[src/rtl/colocviu_pkg.sv]
// Shared definitions for the consecutive-ones run detector.
package colocviu_pkg;

  // Run-length states; the encoding value equals the number of consecutive
  // 1 samples seen, saturating at FOUR.
  typedef enum logic [2:0] {
    IDLE  = 3'b000,
    ONE   = 3'b001,
    TWO   = 3'b010,
    THREE = 3'b011,
    FOUR  = 3'b100
  } state_t;

  // Default number of consecutive 1 samples before the flag asserts.
  localparam int RUN_LEN_DEFAULT = 4;

endpackage : colocviu_pkg

[src/rtl/colocviu_run4.sv]
// Consecutive-ones run detector: Q4 is a registered flag that is high while
// the serial input A has been 1 on at least RUN_LEN consecutive rising edges.
module colocviu_run4
  import colocviu_pkg::*;
#(
  parameter int RUN_LEN = RUN_LEN_DEFAULT
) (
  input  logic clk,
  input  logic rst_n,   // asynchronous, active-high
  input  logic A,
  output logic Q4
);

  // State whose encoding matches the required run length (FOUR for 4).
  localparam state_t RUN_STATE = state_t'(3'(RUN_LEN));

  state_t state;
  state_t state_next;

  // State register; reset is asynchronous and active-high.
  always_ff @(posedge clk or posedge rst_n) begin
    if (rst_n) begin
      state <= IDLE;
    end else begin
      // NOTE: sequential state uses non-blocking assignments so every flop
      // samples pre-edge values, independent of process ordering.
      state <= state_next;
    end
  end

  // Next-state decode: a 0 restarts counting, a 1 advances and saturates.
  always_comb begin
    // NOTE: default assignment first so no path leaves state_next unassigned,
    // which would otherwise infer a latch.
    state_next = IDLE;
    case (state)
      IDLE:    if (A) state_next = ONE;
      ONE:     if (A) state_next = TWO;
      TWO:     if (A) state_next = THREE;
      THREE:   if (A) state_next = FOUR;
      FOUR:    if (A) state_next = FOUR;
      default: state_next = IDLE;   // unused encodings recover to IDLE
    endcase
  end

  // Output register loaded from the next-state decode, so Q4 is glitch-free
  // and changes on the same edge as the state register.
  always_ff @(posedge clk or posedge rst_n) begin
    if (rst_n) begin
      Q4 <= 1'b0;
    end else begin
      Q4 <= (state_next == RUN_STATE);
    end
  end

endmodule : colocviu_run4

[config.mk]
export PLATFORM = ihp-sg13g2
export DESIGN_NAME = colocviu_run4
export DESIGN_NICKNAME = d
export VERILOG_FILES = /design/src/rtl/colocviu_pkg.sv /design/src/rtl/colocviu_run4.sv
export SDC_FILE = /design/constraint.sdc
export NUM_CORES = 1
export LEC_CHECK = 0
export ABC_AREA = 1
export BUFFER_PORTS_ARGS = -buffer_cell sg13g2_buf_2
export CAP_MARGIN = 40
export CORE_AREA = 18 18 81 84
export CTS_CLUSTER_DIAMETER = 80
export DETAILED_ROUTE_END_ITERATION = 12
export DIE_AREA = 0 0 99 102
export GPL_TIMING_DRIVEN = 0
export PLACE_DENSITY = 0.3
export SYNTH_ARGS = -nofsm -noshare
export SYNTH_HDL_FRONTEND = slang
export SYNTH_SLANG_ARGS = --single-unit
[constraint.sdc]
create_clock -name clk -period 0.93 [get_ports clk]
set_clock_uncertainty 0.2 [all_clocks]
set_input_delay 0.1395 -clock clk [delete_from_list [all_inputs] [get_ports clk]]
set_output_delay 0.1395 -clock clk [all_outputs]
set_load 0.01 [all_outputs]
# Yosys cells after proc, flatten, opt, wreduce, memory -nomap -nowiden
# Cells that the tools add are included.
# W data, S select, Z words.
# totals
reg_bits	4
input_bits	3
wordCells	14
# op_classes
eq_ne	5
mux	5
n_reduce_logical	2
# ops
cell	n
$pmux W3 S4	1
$eq A3 B2 Y1 const B	2
$eq A3 B3 Y1 const B	2
$mux W2	2
$eq A3 B1 Y1 const B	1
$logic_not A3 Y1	1
$mux W3	1
$reduce_or A2 Y1	1
$mux W1	1

# Logic depth before layout (Yosys ltp)
# Gate-level depths: netlist of run 1.
# depth
ltp_word	4
depth_mapped	4
ltp_nobuf	4

# Worst setup path after synthesis of run 1
# Ideal clock, no wire load.
# synth_path
path_type	reg-to-reg
startpoint	register, netlist name Q4
endpoint	register Q4
setup_time_ns	0.116
t_arrival_ns	0.375
required_ns	0.614
path_slack_ns	0.239
path_stages_with_launch	5
synth_period_minus_slack_ns	0.691
cell_sequence	dfrbpq_1 > nand2_1 > inv_1 > nand2_1 > nand2_1
# synth_lines
item	line	rtl
to (signal assigned)	colocviu_run4.sv:52	Q4 <= (state_next == RUN_STATE);
to (decl)	colocviu_run4.sv:11	output logic Q4

# Worst setup path after layout of run 1
# layout_path
startpoint	input A
endpoint	register state[0]
# layout_via
elab_chain_cells	2
# layout_rtl
item	line	rtl
from (decl)	colocviu_run4.sv:10	input logic A,
$mux W1 or $mux W2 (tied branches)	colocviu_run4.sv:37, colocviu_run4.sv:39	
$pmux W3 S4 (*)	colocviu_run4.sv:36	case (state)
named net state_next[0]	colocviu_run4.sv:18	state_t state_next;
to (signal assigned)	colocviu_run4.sv:27	state <= state_next;
to (decl)	colocviu_run4.sv:17	state_t state;
# Mark *: on every way through the listed nets, which the timed path passes. The rest lies on a longest branch.

==> metrics.txt, run 1 <==
CTS tree done; post-synthesis simple-gate area fraction 34.7%; I/O Pins 4; Design Area, Final 343 µm²; Pre-antenna DRT Iters 2; r2r startpoint state[0]; HP Start A; multiplexer area fraction after synthesis 0%; status finished, final reports clean; post-synthesis net count 20; GP Congestion 0.436; Total GRT Usage 0.876%; Final min period 0.869 ns; Placement Cell Area 294 µm²; max-fanout violation count 0; GRT overflow 0; CP max FO 2; setup TNS 0 ns; Required @ worst endpoint 0.74 ns; Cell variety after synth 7; hpwl dp 347 µm; Reg2Reg Depth 4; Worst Tran Pin Value 0.0956 ns; die width 99 µm; crit path from A; drt wl/cell 17.5 µm; mapped cell area 267 µm²; Num CTS Buffers 3; worst flop-to-flop path endpoint Q4; switching pwr 0.0597 mW; Initial Util 6.65%; sequential power share 59.2%; count leader, synth nand2_1; Area contributors post-synth dfrbpq_1 (55%), nor2_2 (12%), nand2_1 (11%); Sw Share 18.4%; Pint 0.265 mW; Synth Warn # 1; Critical Path AT 0.68 ns; number of buffers added on ports 3; HP Class input pin to register; clock share of power 33.3%; fraction of layout cells with a size suffix above 1 48.0%; Hold Fails Final Rpt 0; Post-route DRC 0; largest area contributor in the netlist dfrbpq_1; pin count of the biggest net entering global routing 5; P&R area growth vs syn 28.6%; crit path launch type input pin; post-synthesis xor/xnor area fraction 0%; Pleak 227 nW; VDD IR max 0.000437 V; Std-Cell Rows 17; first-iteration detailed-routing DRC count 5; Logic pwr share 7.5%; Clock Sinks 3; crit path capture state[0]; PD cells 949 nW/µm²; die extent in y 102 µm; vias in the first global route 133; synthesized instance count 17; fmax 1.15 GHz; Post-CTS Setup Bufs 0; Max clock buf depth 2; sequential fraction of the synthesis area 55.1%; R2R Setup Slk 0.23 ns; ANT cells 0; well tap count 0; syn avg cell area 15.7 µm²; DRT antenna net count 0; pins over their slew limit 0; worst-skew pair later-pin latency 0.14 ns; # setup viols final 0; # H-tree levels 1; complex-gate fraction of the synthesized area 0%; global-route wire length before repair 756 µm; die area 10,100 µm²; Vias/cell 4.32; CP Class input pin to register; top cell type's share of synthesized area 55.1%; via count 108; Worst slew margin 96.2%; core area 4010 µm²; main combinational cell family by area after synthesis simple AND/OR/NAND/NOR gates; Final #Nets 29; final WL 438 µm; RSZ-0062 raised after global routing false; Worst-path clk slew 0.03 ns; Final Cycle Share 93.5%; post-synthesis register bit count 3; Clock Tree Root buf_2; critical path endpoint category register; most common flop cell mapped by yosys dfrbpq_1; Post-synth top cells nand2_1 (4), dfrbpq_1 (3), inv_1 (3), nor2_2 (3), nand2_2 (2); initial antenna violation count 0; max-cap violations 0; Resize count post-CTS 0; fillers 319
==> power by group through the flow <==
stage	Sequential, mW	Combinational, mW	Clock (mW)
finish	0.193	0.0245	0.108
global route	0.193	0.0281	0.126
CTS	0.193	0.0251	0.112
detailed placement	0.194	0.0226	0
global placement	0.194	0.0230	0
floorplan	0.194	0.0144	0
==> critical path, stage by stage <==
cell and delay [ns]:
buf_2 0.07, inv_4 0.03, dlygate4sd3_1 0.37, nor3_1 0.07
==> cell families after synthesis <==
logic type | Yosys count
simple gates | 10
buf+inv | 4
flops | 3
==> layout make-up <==
class                           count  area [µm²]  share of cell area, %
Clock buffer                        3        27.2                   7.94
Clock inverter                      1        5.44                   1.59
Inverter                            4        27.2                   7.94
Multi-Input combinational cell     10        92.5                   27.0
Sequential cell                     3         147                   42.9
Timing Repair Buffer                4        43.5                   12.7
==> layout by cell type (no fill, tap or decap), drive strengths merged <==
cell type,instances
inv,5
nor2,3
dfrbpq,3
nor3,1
dlygate4sd3,1
nand2,6
buf,6
==> per-stage QoR <==
step	setup slack (ns)	std cells	total power [mW]	utilization, %	hold slack (ns)
after floorplan	0.239	17	0.208	-	0.0175
after global placement	0.210	20	0.217	7.33	0.0915
after detailed placement	0.212	20	0.217	7.33	0.0865
after CTS	0.0607	25	0.330	8.55	0.0121
after global routing	0.0488	25	0.347	8.55	0.0127
final	0.0606	25	0.325	8.55	0.0142
==> worst min-delay path by stage <==
stage,depth (start not counted),endpoint,slack (ns)
floorplan,2,state[0],0.02
global placement,1,state[0],0.09
detailed placement,1,state[0],0.09
CTS,5,state[1],0.01
global route,5,state[1],0.01
finish,5,state[1],0.01
==> registers in the layout, indices dropped and copies added, names as in the netlist <==
signal	cells
state	2
Q4	1
==> timing repair <==
item,CTS,global route
setup endpoints to repair,0,0
hold endpoints to repair,1,0
hold buffers,1,0
==> metal layers <==
metal	GRT usage, %	part of all wire (%)	up-vias	wire (µm)
Metal3	1.37	46	0	202
Metal1	-	-	66	-
Metal4	0	0	0	0
Metal2	2.21	54	42	236
Metal5	0	0	-	0
Power figures use the tool's default switching activity.
==> run 2, diff against run 1 <==
- SETUP_SLACK_MARGIN: unset -> 0.1
- SKIP_CTS_REPAIR_TIMING: unset -> 1
==> metrics.txt, run 2 (same netlist as run 1, synthesis figures left out) <==
HP Class input pin to register; crit path from Q4; Reg2Reg Depth 4 (unchanged); Pre-antenna DRT Iters 2 (unchanged); Worst Hold Path Cells 3 (-2); Worst Tran Pin Value 0.0959 ns (+0.000312 ns); core area 4010 µm² (unchanged); Worst-path clk slew 0.03 ns (about the same); fmax 1.28 GHz (+11%); area of the multi-input gates 92.5 µm² (unchanged); Worst Hold End state[0]; Largest register FFs 2 (unchanged); Final min period 0.782 ns (-0.0871 ns); Initial Util 6.65% (unchanged); VDD IR max 0.000437 V (about the same); Pleak 228 nW (+0.52%); status finished, violations left; Final Cycle Share 84.1% (-9.4 points); Max clock buf depth 2 (unchanged); Largest Register state; critical-path cell list buf_2; DRT antenna net count 0 (unchanged); worst flop-to-flop path endpoint Q4; Clock Sinks 3 (unchanged); non-filler cells, final 24 (-4.0%); fraction of layout cells with a size suffix above 1 50.0% (+2.0 points); max-cap violations 0 (unchanged); Num CTS Buffers 3 (unchanged); initial antenna violation count 0 (unchanged); Hold Fails Final Rpt 1 (+1); die width 99 µm (unchanged); Largest regs state: 2 flops, Q4: 1 flops; failing checks hold timing; CP max FO 4 (+2); Final #Nets 28 (-3.4%); commonest non-fill, non-tap cells in the layout buf_2 (6), inv_1 (4), nand2_1 (4); r2r startpoint state[0]; vias in the first global route 127 (-4.5%); GP Congestion 0.436 (unchanged); worst-skew pair later-pin latency 0.14 ns (about the same); crit path launch type register; CP bufs+invs 1 (-2); PD cells 988 nW/µm² (+4.2%); # H-tree levels 1 (unchanged); Clock Tree Root buf_2; Critical Path AT 0.44 ns (-0.24 ns); Worst slew margin 96.2% (about the same); CP delay by family, top flip-flops; setup TNS 0 ns (unchanged); well tap count 0 (unchanged); ANT cells 0 (unchanged); Tot Pwr 0.323 mW (-0.77%); max-fanout violation count 0 (unchanged); critical path endpoint category output port; drt wl/cell 17.6 µm (+0.36%); number of buffers added on ports 3 (unchanged); pins over their slew limit 0 (unchanged); FF/Latch Area 147 µm² (unchanged); Post-route DRC 0 (unchanged); CP max stage delay 0.21 ns (-0.16 ns); CTS tree done; die area 10,100 µm² (unchanged); Vias/cell 4.25 (-1.6%); final WL 422 µm (-3.7%); pin count of the biggest net entering global routing 5 (unchanged); most common cell after layout, fill and taps aside buf_2; I/O Pins 4 (unchanged); fillers 318 (-0.31%); slowest stage cell, crit path dfrbpq_1; RSZ-0062 raised after global routing false; P&R area growth vs syn 22.4%; via count 102 (-5.6%); # setup viols final 0 (unchanged); Required @ worst endpoint 0.59 ns (-0.15 ns); Total GRT Usage 0.855% (-0.021 points); Std-Cell Rows 17 (unchanged); global-route wire length before repair 727 µm (-3.8%); hpwl dp 347 µm (unchanged); Min Hold Slack -0.0417 ns (-0.0559 ns); die extent in y 102 µm (unchanged); CP Class register to output port; Post-Place Cells 20 (unchanged); R2R Setup Slk 0.23 ns (about the same); HP Start A; GRT overflow 0 (unchanged); first-iteration detailed-routing DRC count 3 (-2)
## run 2: cell count changes in the layout (fill, tap and decap cells not counted), sizes merged
cell	delta
dlygate4sd3	-1
## run 2: stage by stage
step | utilization (%) | area (µm²) | setup slack [ns] | hold slack (ns)
2_1_floorplan | - | 267 | 0.239 | 0.0175
3_3_place_gp | 7.33 | 294 | 0.210 | 0.0915
3_5_place_dp | 7.33 | 294 | 0.212 | 0.0865
4_1_cts | 8.14 | 327 | 0.139 | -0.0437
5_1_grt | 8.14 | 327 | 0.111 | -0.0510
6_report | 8.14 | 327 | 0.148 | -0.0417
## run 2: area by class of cell
type	instances	share of cell area [%]
inverter	4	8.33
clock inverter	1	1.67
timing repair buffer	3	8.33
sequential	3	45.0
multi-input combinational	10	28.3
clock buffer	3	8.33
## run 2: how the worst max path moves through the flow
stage / to / slack, ns / cells after the start
3_5_place_dp: state[1] / 0.21 / 5
5_1_grt: Q4 / 0.11 / 1
6_report: Q4 / 0.15 / 1
2_1_floorplan: Q4 / 0.24 / 4
3_3_place_gp: state[1] / 0.21 / 5
4_1_cts: Q4 / 0.14 / 1
## run 2: layer usage
layer,routed length (µm),vias to the layer above,global-route usage (%)
Metal5,0,-,0
Metal4,0,0,0
Metal3,196,0,1.34
Metal2,226,38,2.16
Metal1,-,64,-
## run 2: power breakdown
| part | switching (mW) | internal [mW] | total (mW) |
|---|---|---|---|
| combinational | 0.0119 | 0.0101 | 0.0220 |
| sequential | 0.00560 | 0.187 | 0.193 |
| clock | 0.0420 | 0.0661 | 0.108 |
==> run 3, diff against run 2 <==
- clock period: 0.93 -> 0.8 ns (I/O delays scaled with it)
==> metrics.txt, run 3 (same netlist as run 1, synthesis figures left out) <==
Worst slew margin 96.2% (about the same); initial antenna violation count 0 (unchanged); final WL 453 µm (+7.3%); critical path endpoint category output port; Total GRT Usage 0.855% (unchanged); drt wl/cell 18.1 µm (+3.1%); pins over their slew limit 0 (unchanged); CP Class register to output port; number of buffers added on ports 3 (unchanged); CP max FO 4 (unchanged); fraction of layout cells with a size suffix above 1 68.0% (+18 points); well tap count 0 (unchanged); CTS tree done; DRT antenna net count 0 (unchanged); GP Congestion 0.436 (unchanged); die area 10,100 µm² (unchanged); Post-Place Cells 20 (unchanged); critical path depth 1 (unchanged); VDD IR max 0.000773 V (+77%); I/O Pins 4 (unchanged); worst-skew pair later-pin latency 0.14 ns (about the same); first-iteration detailed-routing DRC count 7 (+4); most common cell after layout, fill and taps aside buf_2; Worst Hold End state[0]; Worst Tran Pin Value 0.0959 ns (-0.0000157 ns); die extent in y 102 µm (unchanged); slowest stage cell, crit path dfrbpq_2; PD cells 1070 nW/µm² (+8.3%); status finished, violations left; via count 107 (+4.9%); Pleak 228 nW (about the same); fmax 1.35 GHz; HP Start A; r2r startpoint Q4; Placement Cell Area 294 µm² (unchanged); # setup viols final 0 (unchanged); crit path launch type register; Reg2Reg Depth 3 (-1); ANT cells 0 (unchanged); Tot Pwr 0.385 mW (+19%); setup TNS 0 ns (unchanged); CP max stage delay 0.21 ns (about the same); crit path from Q4; Post-route DRC 0 (unchanged); Vias/cell 4.28 (+0.71%); GRT overflow 0 (unchanged); Final Cycle Share 92.5%; Num CTS Buffers 3 (unchanged); RSZ-0062 raised after global routing true; vias in the first global route 127 (unchanged); global-route wire length before repair 727 µm (unchanged); non-filler cells, final 25 (+4.2%); Worst-path clk slew 0.03 ns (about the same); Critical Path AT 0.42 ns (-0.02 ns); Max clock buf depth 2 (unchanged); critical-path cell list buf_8; max-fanout violation count 0 (unchanged); CP delay by family, top flip-flops; pin count of the biggest net entering global routing 5 (unchanged); Clock Sinks 3 (unchanged); Std-Cell Rows 17 (unchanged); core area 4010 µm² (unchanged); hpwl dp 347 µm (unchanged); Pre-antenna DRT Iters 4 (+2); Clock Tree Root buf_2; # H-tree levels 1 (unchanged); die width 99 µm (unchanged); Worst Hold Path Cells 3 (unchanged); P&R area growth vs syn 34.7%; Largest register FFs 2 (unchanged); R2R Setup Slk 0.10 ns (-0.13 ns); Min Hold Slack -0.0586 ns (-0.0169 ns); failing checks hold timing; Initial Util 6.65% (unchanged); Design Area, Final 359 µm² (+10%); Final min period 0.740 ns; Required @ worst endpoint 0.48 ns (-0.11 ns); Hold Fails Final Rpt 1 (unchanged); max-cap violations 0 (unchanged); Final #Nets 29 (+3.6%); HP Class input pin to register; CP bufs+invs 1 (unchanged); Largest regs state: 2 flops, Q4: 1 flops; worst flop-to-flop path endpoint state[1]; Largest Register state
==> run 3: cell types whose count changed in the layout (fill, tap and decap cells not counted), sizes merged <==
cell and change:
buf +1
==> run 3: cell type report <==
type                            count  area (µm²)
Clock buffer                        3        27.2
Timing Repair Buffer                4        49.0
Inverter                            4        29.0
Clock inverter                      1        5.44
Multi-Input combinational cell     10        96.2
Fill cell                         311        3650
Sequential cell                     3         152
==> run 3: per-layer routing <==
| layer | vias up | routed length [µm] | GRT usage, % |
|---|---|---|---|
| Metal5 | - | 0 | 0 |
| Metal2 | 41 | 263 | 2.16 |
| Metal3 | 0 | 190 | 1.34 |
| Metal1 | 66 | - | - |
| Metal4 | 0 | 0 | 0 |
==> run 3: worst max path at each step <==
stage	endpoint	slack, ns
4_1_cts	Q4	0.03
6_report	Q4	0.06
2_1_floorplan	Q4	0.11
3_5_place_dp	state[1]	0.10
5_1_grt	Q4	0.04
3_3_place_gp	Q4	0.1
==> run 3: metrics by stage <==
stage	worst slack [ns]	utilization, %
finish	0.0603	8.96
global route	0.0350	8.96
CTS	0.0283	8.14
detailed placement	0.102	7.33
global placement	0.0983	7.33
floorplan	0.109	-
==> run 3: report_power, final <==
part	total, mW	switching [mW]	internal [mW]
Combinational	0.0309	0.0152	0.0157
Sequential	0.228	0.00715	0.221
Clock	0.126	0.0487	0.0768
Total	0.385	0.0711	0.313
==> run 3: worst reg2reg max path, stage delays in order (launching register included) <==
cell and delay [ns]:
dfrbpq_2 0.20, nor2_2 0.09, nand2_2 0.06, nor2_2 0.04
